File: config.mk
export PLATFORM = ihp-sg13g2
export DESIGN_NAME = dll_trunc_index_gen
export DESIGN_NICKNAME = d
export VERILOG_FILES = /design/src/rtl/dll_trunc_index_gen.sv
export SDC_FILE = /design/constraint.sdc
export NUM_CORES = 1
export LEC_CHECK = 0
export ABC_AREA = 1
export BUFFER_PORTS_ARGS = -buffer_cell sg13g2_buf_2
export CORE_MARGIN = 30
export CORE_UTILIZATION = 50
export CTS_CLUSTER_SIZE = 4
export DETAILED_ROUTE_END_ITERATION = 8
export GPL_ROUTABILITY_DRIVEN = 0
export PLACE_DENSITY = 0.68
export SYNTH_ARGS = -nofsm -noshare
export SYNTH_HDL_FRONTEND = slang
export SYNTH_SLANG_ARGS = --single-unit
File: constraint.sdc
create_clock -name clk -period 2.4 [get_ports clk]
set_input_delay 0 -clock clk [delete_from_list [all_inputs] [get_ports clk]]
set_output_delay 0 -clock clk [all_outputs]
set_load 0.005 [all_outputs]
File: src/rtl/dll_trunc_index_gen.sv
// -----------------------------------------------------------------------------
// dll_trunc_index_gen
//
// Watches the 19-bit signed correlator dump values that feed dll_truncate and
// generates the 5-bit truncation index that selects dll_truncate's 9-bit
// window. Once per window of DUMP_WINDOW dumps, the peak magnitude is reduced
// to its leading-one position and the index is updated. The update attacks
// quickly, jumping straight up to the target. It releases slowly, stepping
// down by one per window. Every dump that the current index would clip is
// flagged on sat_event.
//
// Parameters
//   DUMP_WINDOW  dumps per evaluation window, legal 1..255
//
// Ports
//   clk          system clock, all state on the rising edge
//   reset        asynchronous, active-high reset
//   dump_valid   one-cycle strobe, in is valid this cycle
//   in           19-bit signed two's-complement dump value
//   index        current truncation index, 9..18, registered
//   index_valid  one-cycle pulse on the cycle after index was re-evaluated
//   sat_event    one-cycle pulse: the previous dump did not fit index+1 bits
// -----------------------------------------------------------------------------
module dll_trunc_index_gen #(
  parameter int unsigned DUMP_WINDOW = 16
) (
  input  logic        clk,
  input  logic        reset,
  input  logic        dump_valid,
  input  logic [18:0] in,
  output logic [4:0]  index,
  output logic        index_valid,
  output logic        sat_event
);

  localparam logic [7:0] WIN = 8'(DUMP_WINDOW);

  typedef enum logic {
    ACCUM,
    EVAL
  } state_t;

  state_t      state, state_nxt;
  logic [18:0] peak, peak_nxt;
  logic [7:0]  count, count_nxt;
  logic [4:0]  index_nxt;
  logic [18:0] mag;
  logic [4:0]  lead_pos;
  logic [4:0]  target;
  logic        clip;

  // Magnitude of the dump. The most negative value has no positive twin in
  // 19 bits, so it saturates to the largest positive magnitude.
  always_comb begin
    if (!in[18]) begin
      mag = in;
    end else if (in[17:0] == '0) begin
      mag = 19'h3_FFFF;
    end else begin
      mag = -in;
    end
  end

  // Leading-one position of the window peak. The ascending loop leaves the
  // highest set bit. A zero peak reports position 0.
  always_comb begin
    lead_pos = '0;
    for (int i = 0; i < 19; i++) begin
      if (peak[i]) lead_pos = 5'(i);
    end
  end

  // target = clamp(lead_pos + 1, 9, 18)
  always_comb begin
    if (lead_pos >= 5'd17) begin
      target = 5'd18;
    end else if (lead_pos <= 5'd8) begin
      target = 5'd9;
    end else begin
      target = lead_pos + 5'd1;
    end
  end

  // The dump fits index+1 signed bits only when every bit from index up to
  // the sign bit is a copy of the sign. The check uses the index that is
  // present in the dump cycle.
  always_comb begin
    clip = 1'b0;
    for (int i = 0; i < 18; i++) begin
      if ((5'(i) >= index) && (in[i] != in[18])) clip = 1'b1;
    end
  end

  // Next-state logic. Peak and count start from scratch in EVAL, but a dump
  // landing in that cycle opens the next window. With a one-dump window that
  // same dump completes the new window at once, so EVAL is re-entered.
  always_comb begin
    // NOTE: every signal driven here gets a default before any branch, so no
    // path can leave it unassigned and infer a latch.
    state_nxt = state;
    peak_nxt  = peak;
    count_nxt = count;
    index_nxt = index;
    case (state)
      ACCUM: begin
        if (dump_valid) begin
          peak_nxt  = (mag > peak) ? mag : peak;
          count_nxt = count + 8'd1;
          if (count_nxt == WIN) state_nxt = EVAL;
        end
      end
      EVAL: begin
        if (target > index) begin
          index_nxt = target;
        end else if (target < index) begin
          index_nxt = index - 5'd1;
        end
        peak_nxt  = '0;
        count_nxt = '0;
        state_nxt = ACCUM;
        if (dump_valid) begin
          peak_nxt  = mag;
          count_nxt = 8'd1;
          if (WIN == 8'd1) state_nxt = EVAL;
        end
      end
      default: state_nxt = ACCUM;
    endcase
  end

  // NOTE: the state registers use non-blocking assignments, so every register
  // samples the pre-edge values no matter how the statements are ordered. The
  // reset is in the sensitivity list, so it clears the registers without
  // waiting for a clock edge.
  always_ff @(posedge clk or posedge reset) begin
    if (reset) begin
      state       <= ACCUM;
      peak        <= '0;
      count       <= '0;
      index       <= 5'd18;
      index_valid <= 1'b0;
      sat_event   <= 1'b0;
    end else begin
      state       <= state_nxt;
      peak        <= peak_nxt;
      count       <= count_nxt;
      index       <= index_nxt;
      index_valid <= (state == EVAL);
      sat_event   <= dump_valid & clip;
    end
  end

endmodule
# After elaboration in Yosys (flattened, before gate mapping)
# Cells that the tools add are included.
[totals] ff_bits=35 out_inout_bits=7 word_cells=130
[classes] n_addsub=4 order_cmp=23 n_eq_ne=21 n_mux=52 n_bitwise=2 n_reduce_logical=22
[op_table] cell="5-bit two-way mux" n=21
[op_table] cell="19-bit two-way mux" n=5
[op_table] cell="4-bit by 5-bit >= comparator with 1-bit output, first input constant" n=8
[op_table] cell="19-bit case mux with 2 select lines" n=1
[op_table] cell="1-bit two-way mux" n=22
[op_table] cell="3-bit by 5-bit >= comparator with 1-bit output, first input constant" n=4
[op_table] cell="19-bit greater-than comparator" n=1
[op_table] cell="19-bit negation" n=1
[op_table] cell="1-bit logical AND" n=18
[op_table] cell="18-bit zero test" n=1
[op_table] cell="1-bit != test" n=18
[op_table] cell="8-bit case mux with 2 select lines" n=1
[op_table] cell="1-bit by 5-bit >= comparator with 1-bit output, first input constant" n=2
[op_table] cell="2-bit by 5-bit >= comparator with 1-bit output, first input constant" n=2
[op_table] cell="5-bit >= comparator, first input constant" n=2
[op_table] cell="8-bit by 1-bit adder with 8-bit output, second input constant" n=1
[op_table] cell="8-bit by 5-bit == test with 1-bit output, second input constant" n=1
[op_table] cell="8-bit two-way mux" n=1
[op_table] cell="5-bit by 1-bit adder with 5-bit output, second input constant" n=1
[op_table] cell="5-bit >= comparator, second input constant" n=1
[op_table] cell="5-bit greater-than comparator" n=1
[op_table] cell="5-bit by 4-bit <= comparator with 1-bit output, second input constant" n=1
[op_table] cell="5-bit less-than comparator" n=1
[op_table] cell="5-bit by 1-bit subtractor with 5-bit output, second input constant" n=1
[op_table] cell="6 further kinds" n=8

# Logic depth before layout (Yosys ltp)
# Gate-level depths: netlist of the first run.
[logic_depth] word_depth=24 depth_mapped=30 depth_no_buf=25

# Worst setup path before layout of the first run
# OpenSTA, ideal clock, no wires.
[synth_path] path_type="input -> register" from="input in[0]" to="register peak[9]" setup_time_ns=0.118 arrival_time_ns=2.206 path_slack_ns=0.076 path_stages=28 n_path_buf=5 cell_sequence="nor2_2 nand4_1 nor3_2 nand4_1 nor3_2 nand3_1 nor3_2 nand3_1 buf_4 buf_4 nand3_1 nand3_1 nor2_2 nand3_1 nand2_1 nand2_2 nand2_2 nand2_2 nand2_2 nand2_2 nand2_2 nand2_2 buf_8 nand2_2 buf_8 buf_16 nand2_2 nand2_1"
[synth_between] elab_chain_len=6 elab_cells_between_ends=11
[synth_rtl] item="start, declared" line="30" text="input logic [18:0] in,"
[synth_rtl] item="19-bit negation / 18-bit zero test (equally long branches)" line="60, 57"
[synth_rtl] item="19-bit two-way mux" line="57" text="end else if (in[17:0] == '0) begin"
[synth_rtl] item="19-bit two-way mux (*)" line="55" text="if (!in[18]) begin"
[synth_rtl] item="19-bit greater-than comparator / 19-bit two-way mux (equally long branches)" line="107" text="peak_nxt = (mag > peak) ? mag : peak;"
[synth_rtl] item="2-bit != test (no line) / 19-bit two-way mux (equally long branches)"
[synth_rtl] item="2-bit AND reduction (no line) / 19-bit case mux with 2 select lines (equally long branches)"
[synth_rtl] item="end signal, assigned" line="145" text="peak <= peak_nxt;"
[synth_rtl] item="end, declared" line="44" text="logic [18:0] peak, peak_nxt;"
# Every way passes the cells marked *; elsewhere a longest branch is shown, timed or not. The select of a mux whose other input is x is not followed.
# A chain may end at the register's enable or synchronous reset.

# Worst setup path after layout of the first run
[layout_path] from="register peak[1]" to="register index[1]"
[layout_between] elab_chain_len=24 elab_cells_between_ends=28
[layout_rtl] item="1-bit two-way mux (*)" line="69" text="if (peak[i]) lead_pos = 5'(i);"
[layout_rtl] item="5-bit two-way mux (*) (17 in a row)" line="69"
[layout_rtl] item="5-bit by 1-bit adder with 5-bit output / 5-bit by 4-bit <= comparator with 1-bit output (equally long branches)" line="80, 77"
[layout_rtl] item="5-bit two-way mux" line="77" text="end else if (lead_pos <= 5'd8) begin"
[layout_rtl] item="5-bit two-way mux (*)" line="75" text="if (lead_pos >= 5'd17) begin"
[layout_rtl] item="5-bit greater-than comparator / 5-bit less-than comparator (equally long branches)" line="113, 115"
[layout_rtl] item="2-bit nonzero test (no line)"
[layout_rtl] item="2-bit AND reduction (no line)"
[layout_rtl] item="end signal, assigned" line="147" text="index <= index_nxt;"
[layout_rtl] item="end, declared" line="31" text="output logic [4:0] index,"
# Every way passes the cells marked *; elsewhere a longest branch is shown, timed or not.

==> results of run 1 <==
==> worst max path at each step <==
stage | end | slack (ns) | cells past startpoint
CTS | index[4] | 0.12 | 19
floorplan | peak[9] | 0.08 | 28
global placement | peak[4] | -0.003 | 27
global route | index[4] | -0.15 | 22
finish | index[1] | 0.04 | 22
detailed placement | peak[6] | -0.1 | 27
==> flip-flops by register name, summed over array words and instances, names as in the netlist <==
name and cells:
index_valid 1, sat_event 1, peak 18, state 1
index 5, count 8
==> cells in the mapped netlist (5+ instances only) <==
cell type	instances
sg13g2_buf_1	11
sg13g2_nor2b_1	7
sg13g2_nor2_1	45
sg13g2_xor2_1	14
sg13g2_nand2_2	21
sg13g2_o21ai_1	41
sg13g2_nor3_1	8
sg13g2_a21oi_1	37
sg13g2_a22oi_1	5
sg13g2_nand3_1	43
sg13g2_xnor2_1	11
sg13g2_dfrbpq_1	34
sg13g2_inv_1	69
sg13g2_nor2_2	5
sg13g2_nand2_1	106
==> metal layers <==
| layer | vias up | track usage |
|---|---|---|
| Metal1 | 1742 | - |
| Metal2 | 1484 | 0.150 |
| Metal3 | 119 | 0.0843 |
| Metal4 | 5 | 0 |
| Metal5 | - | 0 |
==> timing repair <==
action / 4_1_cts / 5_1_grt
gates resized for setup: 0 / 48
setup buffers: 0 / 13
hold buffers: 1 / 0
hold endpoints to repair: 1 / 0
setup endpoints to repair: 0 / 21
==> cells by family (layout without fill, tap and decap cells) <==
| logic type | count (synthesis) | in the layout |
|---|---|---|
| xor+xnor | 25 | 25 |
| flops | 34 | 34 |
| buf+inv | 88 | 163 |
| compound gates | 89 | 89 |
| simple gates | 256 | 256 |
==> through the flow <==
| step | power, mW | area (um^2) | hold WS [ns] |
|---|---|---|---|
| after floorplan | 2.21 | 5650 | 0.155 |
| after global placement | 2.49 | 5970 | 0.226 |
| after detailed placement | 2.51 | 5970 | 0.226 |
| after CTS | 2.82 | 6150 | 0.0682 |
| after global routing | 3.26 | 6500 | 0.0869 |
| final | 3.04 | 6500 | 0.0884 |
==> report_power, final <==
| part | total, mW | switching, mW | internal [mW] |
|---|---|---|---|
| Sequential | 1.22 | 0.134 | 1.09 |
| Combinational | 1.51 | 0.906 | 0.606 |
| Clock | 0.299 | 0.154 | 0.145 |
==> critical path: cells and delay by family, from the launching register on <==
kind / cells / cell delay [ns]
flip-flops: 1 / 0.20
buffers and inverters: 2 / 0.16
AO/OA/AOI/OAI: 9 / 1.05
AND/OR/NAND/NOR: 11 / 0.83
==> area by class of cell <==
cell class	instances	area, um^2	area share
Timing Repair Buffer	79	793	0.122
Sequential cell	34	1670	0.256
Clock inverter	6	32.7	0.00503
Inverter	69	379	0.0584
Multi-Input combinational cell	370	3490	0.538
Clock buffer	9	131	0.0201
==> cells in the final DEF (no fill, tap or decap), drive strengths merged <==
cell         Yosys  final
nand2b           5      5
a22oi            5      5
nor2            50     50
o21ai           41     41
nand3           43     43
nor4             3      3
xor2            14     14
xnor2           11     11
a21oi           37     37
inv             69     75
buf             19     87
nand3b           1      1
nand4            4      4
dfrbpq          34     34
dlygate4sd3      0      1
and2             2      2
a21o             3      3
nor3            12     12
or2              1      1
nor2b            8      8
nand2          127    127
a221oi           3      3
==> impl_metrics.sql, run 1 <==
INSERT INTO impl_metrics (metric_group, metric, value, unit) VALUES
('setup_path', 'crit_path_cell_trace', 'inv_2 -> o21ai_1 -> a21oi_1 -> o21ai_1 -> a21oi_1 -> o21ai_1 -> a21oi_1 -> o21ai_1 -> nand2_1 -> nand2_2 -> nor2_2 -> o21ai_1 -> nand2_1 -> nand2_1 -> nand2_1 -> nor2b_2 -> nand3_1 -> buf_2 -> nand2_2 -> o21ai_1 -> nand2_1 -> nand2_1', ''),
('clock_tree', 'worst_setup_hold_path_clk_slew', '0.05', 'ns'),
('yosys', 'ys.flop_type', 'sg13g2_dfrbpq_1', ''),
('power_and_ir_drop', 'vdd_ir_drop_max', '7.89', 'mV'),
('setup_path', 'regToRegSetupSlack', '0.04', 'ns'),
('detailed_routing', 'metal3_length', '4.94', 'mm'),
('power_and_ir_drop', 'cellLeakagePower', '325', 'nW'),
('clock_tree', 'ctsHtreeMaxLevel', '3', ''),
('timing', 'unrepaired_setup_endpoints_after_global_routing', 'yes', ''),
('finish', 'utilization', '0.579', ''),
('clock_tree', 'clock_sinks', '34', ''),
('die', 'fp.dieH', '166', 'um'),
('yosys', 'post-synth-top-area-fraction', '0.295', ''),
('yosys', 'post_synthesis_simple_gate_area_fraction', '0.382', ''),
('place', 'io_buffer_count', '28', ''),
('yosys', 'synth.area.mux_share', '0', ''),
('clock_tree', 'cts_buffers', '9', ''),
('global_route', 'overflow', '0', ''),
('yosys', 'synth.largest_area_cell', 'sg13g2_dfrbpq_1', ''),
('global_route', 'wire_length_of_the_first_global_routing_pass', '18.7', 'mm'),
('yosys', 'post_synth_main_area_contributors', 'sg13g2_dfrbpq_1, sg13g2_nand2_1, sg13g2_nand3_1', ''),
('setup_path', 'crit_path_max_fanout', '5', ''),
('yosys', 'yosys.cell_types.count', '31', ''),
('timing', 'worst_slew_margin_rel', '0.864', ''),
('timing', 'max_fanout_violation_count', '0', ''),
('global_route', 'gr-usage-all-layers', '0.0568', ''),
('setup_path', 'worst_path_largest_cell_delay', '0.22', 'ns'),
('detailed_routing', 'drt-total-wl', '12.4', 'mm'),
('yosys', 'postSynthAreaPerCell', '11.5', 'um^2'),
('clock_tree', 'root_buffer', 'sg13g2_buf_4', ''),
('setup_path', 'timing.critical_path.arrival', '2.46', 'ns'),
('finish', 'final-instance-count-excl-fill', '567', ''),
('yosys', 'mappedNetlistArea', '5650', 'um^2'),
('detailed_routing', 'maxUsedRoutingLayer', 'Metal5', ''),
('finish', 'finalNetCount', '585', ''),
('finish', 'drive_above_1_share', '0.203', ''),
('setup_path', 'crit_path_end_kind', 'register', ''),
('die', 'core_area', '11200', 'um^2'),
('detailed_routing', 'route.detailed.drc', '0', ''),
('die', 'design.die.area', '27700', 'um^2'),
('outcome', 'status', 'finished clean', ''),
('setup_path', 'setup.worst_path.class', 'register to register', ''),
('die', 'io_pins', '29', ''),
('die', 'starting_density', '0.503', ''),
('detailed_routing', 'metal2_length', '6.80', 'mm'),
('timing', 'timing.final.ws_setup', '0.0449', 'ns'),
('clock_tree', 'tritoncts', 'built', ''),
('timing', 'max_clock_freq', '425', 'MHz'),
('detailed_routing', 'number_of_vias_after_detailed_routing', '3350', ''),
('setup_path', 'crit_slowest_cell', 'sg13g2_o21ai_1', ''),
('die', 'die_width', '166', 'um'),
('place', 'place.detailed.instances', '538', ''),
('timing', 'final_period_demand_of_the_worst_path', '2.36', 'ns'),
('finish', 'fill_cells', '660', ''),
('timing', 'final.setup.tns', '0', 'ns'),
('power_and_ir_drop', 'p_per_area', '467', 'nW/um^2'),
('global_route', 'antenna_found_initial', '0', ''),
('setup_path', 'worst_setup_path_start_kind', 'register', ''),
('finish', 'antenna_fix_cells', '0', ''),
('detailed_routing', 'detail_route.iter0.violations', '223', ''),
('finish', 'area.growth.synth_to_final', '14.9', '%'),
('timing', 'worst-slew-pin-transition', '0.342', 'ns'),
('global_route', 'number_of_global_route_vias_before_repair', '3034', ''),
('detailed_routing', 'routedWlPerCell', '21.8', 'um'),
('yosys', 'post_synthesis_xor_xnor_area_fraction', '0.0642', ''),
('detailed_routing', 'routed-wl-metal4', '590', 'um'),
('die', 'num_rows', '28', ''),
('yosys', 'largest_family_of_logic_cells_by_synthesized_area', 'simple AND/OR/NAND/NOR gates', ''),
('timing', 'final.setup_skew', '0.00824', 'ns'),
('yosys', 'yosysWarnings', '1', ''),
('timing', 'period_share', '0.981', '');
No activity file was read; power rests on OpenSTA's default activity.
==> run 2: changes to the inputs <==
--- a/config.mk
+++ b/config.mk
@@ -7,12 +7,11 @@
 export LEC_CHECK = 0
 export ABC_AREA = 1
 export BUFFER_PORTS_ARGS = -buffer_cell sg13g2_buf_2
-export CORE_MARGIN = 30
 export CORE_UTILIZATION = 50
 export CTS_CLUSTER_SIZE = 4
 export DETAILED_ROUTE_END_ITERATION = 8
 export GPL_ROUTABILITY_DRIVEN = 0
-export PLACE_DENSITY = 0.68
+export PLACE_DENSITY = 0.7
 export SYNTH_ARGS = -nofsm -noshare
 export SYNTH_HDL_FRONTEND = slang
 export SYNTH_SLANG_ARGS = --single-unit
==> impl_metrics.sql, run 2 (synthesized netlist as in run 1, its figures left out) <==
INSERT INTO impl_metrics (metric_group, metric, value, unit) VALUES
('die', 'starting_density', '0.524', ''),
('detailed_routing', 'residual_antenna_violating_net_count_after_detailed_routing', '0', ''),
('power_and_ir_drop', 'clock_power_share', '0.093', ''),
('die', 'nWellTaps', '0', ''),
('global_route', 'antenna_found_initial', '0', ''),
('power_and_ir_drop', 'cellLeakagePower', '288', 'nW'),
('finish', 'layout.area.seq', '1670', 'um^2'),
('setup_path', 'crit_slowest_cell', 'sg13g2_nand4_1', ''),
('finish', 'drive_above_1_share', '0.222', ''),
('setup_path', 'path_common_cell', 'sg13g2_buf_1', ''),
('detailed_routing', 'vias_per_cell', '5.88', ''),
('global_route', 'number_of_global_route_vias_before_repair', '3175', ''),
('outcome', 'status', 'finished with violations', ''),
('place', 'place.detailed.instances', '538', ''),
('finish', 'fill_cells', '613', ''),
('worst_hold_path', 'worst_hold_path_type', 'input pin to asynchronous set/reset pin', ''),
('finish', 'largest_reg_flops', '18', ''),
('detailed_routing', 'number_of_vias_after_detailed_routing', '3465', ''),
('setup_path', 'crit_path_end_kind', 'register', ''),
('run', 'drv_cap', '0', ''),
('finish', 'area.growth.synth_to_final', '18.3', '%'),
('global_route', 'gr-usage-all-layers', '0.0809', ''),
('setup_path', 'setup.worst_path.class', 'input pin to register', ''),
('timing', 'max_fanout_violation_count', '0', ''),
('clock_tree', 'cts_buffers', '9', ''),
('timing', 'final.setup_skew', '0.00718', 'ns'),
('setup_path', 'crit_path_max_fanout', '7', ''),
('global_route', 'overflow', '0', ''),
('timing', 'hold_ws', '0.0363', 'ns'),
('detailed_routing', 'drt_pre_antenna_iters', '4', ''),
('finish', 'antenna_fix_cells', '0', ''),
('timing', 'worst-slew-pin-transition', '0.284', 'ns'),
('finish', 'mostFrequentLayoutCells', 'sg13g2_inv_1, sg13g2_nand2_1, sg13g2_buf_1', ''),
('outcome', 'violations', 'negative setup slack', ''),
('clock_tree', 'ctsLongestPathBuffers', '2', ''),
('finish', 'final-instance-count-excl-fill', '589', ''),
('timing', 'report.final.setup_viol', '18', ''),
('clock_tree', 'clk_latency', '0.22', 'ns'),
('setup_path', 'timing.critical_path.arrival', '2.56', 'ns'),
('clock_tree', 'worst_setup_hold_path_clk_slew', '0.04', 'ns'),
('power_and_ir_drop', 'vdd_ir_drop_max', '4.95', 'mV'),
('die', 'io_pins', '29', ''),
('detailed_routing', 'detail_route.iter0.violations', '249', ''),
('setup_path', 'worst_path_largest_cell_delay', '0.19', 'ns'),
('setup_path', 'required', '2.50', 'ns'),
('power_and_ir_drop', 'net-switching-power', '1.21', 'mW'),
('timing', 'timing.final.ws_setup', '-0.0508', 'ns'),
('die', 'num_rows', '27', ''),
('timing', 'unrepaired_setup_endpoints_after_global_routing', 'yes', ''),
('timing', 'max_clock_freq', '408', 'MHz'),
('detailed_routing', 'drt-total-wl', '12.1', 'mm'),
('power_and_ir_drop', 'p_int', '1.87', 'mW'),
('timing', 'final_max_slew_viol_count', '0', ''),
('power_and_ir_drop', 'sequential_power_share', '0.399', ''),
('timing', 'final_period_demand_of_the_worst_path', '2.45', 'ns'),
('clock_tree', 'root_buffer', 'sg13g2_buf_4', ''),
('clock_tree', 'clock_sinks', '34', ''),
('setup_path', 'worst_setup_path_start_kind', 'input pin', ''),
('place', 'half_perimeter_wire_length_after_detailed_placement', '9.33', 'mm'),
('global_route', 'wire_length_of_the_first_global_routing_pass', '18.5', 'mm'),
('power_and_ir_drop', 'p_per_area', '459', 'nW/um^2'),
('clock_tree', 'ctsHtreeMaxLevel', '3', ''),
('detailed_routing', 'routedWlPerCell', '20.6', 'um'),
('place', 'io_buffer_count', '28', ''),
('die', 'die_width', '141', 'um'),
('timing', 'period_share', '1.02', ''),
('clock_tree', 'tritoncts', 'built', ''),
('die', 'design.die.area', '20000', 'um^2'),
('finish', 'finalNetCount', '607', ''),
('die', 'core_area', '10800', 'um^2'),
('finish', 'final_common_cell', 'sg13g2_inv_1', ''),
('power_and_ir_drop', 'switching_share', '0.393', ''),
('timing', 'worst_slew_margin_rel', '0.887', ''),
('power_and_ir_drop', 'p_comb_frac', '0.508', ''),
('global_route', 'grt_start_max_net_pins', '9', ''),
('power_and_ir_drop', 'design_power_total', '3.07', 'mW'),
('detailed_routing', 'route.detailed.drc', '0', ''),
('finish', 'largest_register', 'peak', ''),
('timing', 'count_of_final_hold_check_violations', '0', ''),
('die', 'fp.dieH', '141', 'um'),
('finish', 'total_area_of_multi_input_combinational_cells', '3540', 'um^2'),
('finish', 'layout_top_registers', 'peak x18, count x8, index x5', '');
run 2: cell types whose count changed in the layout (fill, tap and decap cells not counted), sizes merged:
cell / delta
buf: +22
run 2: layout make-up:
cell class / instances / area share
Timing Repair Buffer: 101 / 0.139
Multi-Input combinational cell: 370 / 0.530
Clock buffer: 9 / 0.0195
Clock inverter: 6 / 0.00489
Inverter: 69 / 0.0575
Sequential cell: 34 / 0.249
run 2: worst paths after layout:
kind | startpoint | to | slack [ns] | cells past startpoint
max in group asynchronous | reset | index[4] | 1.69 | 5
worst min register to register | count[2] | count[2] | 0.30 | 2
worst min-delay path | reset | peak[9] | 0.04 | 2
min in group clk | in[16] | peak[16] | 0.11 | 5
worst max register to register | peak[1] | index[0] | 0.05 | 21
worst max-delay path | in[1] | peak[6] | -0.05 | 34
run 2: per-layer routing:
layer | global-route usage | vias up | wire (um)
Metal5 | 0 | - | 0
Metal4 | 0.000933 | 0 | 698
Metal3 | 0.121 | 121 | 4980
Metal2 | 0.213 | 1551 | 6430
Metal1 | - | 1793 | -
run 2: power groups by stage:
stage          logic, mW  registers, mW  clock network, mW
2_1_floorplan       1.02           1.19                  0
3_3_place_gp        1.27           1.22                  0
3_5_place_dp        1.29           1.23                  0
4_1_cts             1.30           1.22              0.296
5_1_grt             1.73           1.25              0.321
6_report            1.56           1.23              0.286
run 2: worst max-delay path, delay by kind of cell:
| family | cells | cell delay [ns] |
|---|---|---|
| buffers and inverters | 14 | 1.04 |
| AO/OA/AOI/OAI | 3 | 0.27 |
| AND/OR/NAND/NOR | 17 | 1.23 |
run 2: timing repair:
action                     4_1_cts  5_1_grt
hold endpoints to repair         1        0
setup endpoints to repair        0       23
hold buffers                     1        0
resized for setup                0       62
setup buffers                    0       36
run 2: stage by stage:
stage / TNS [ns] / cell area [um^2] / util / setup slack [ns]
global route: -4.69 / 6680 / 0.620 / -0.233
CTS: 0 / 6150 / 0.571 / 0.0441
global placement: -0.00919 / 5970 / 0.554 / -0.00862
floorplan: 0 / 5650 / - / 0.0756
finish: -0.736 / 6680 / 0.620 / -0.0508
detailed placement: -0.883 / 5970 / 0.554 / -0.0856
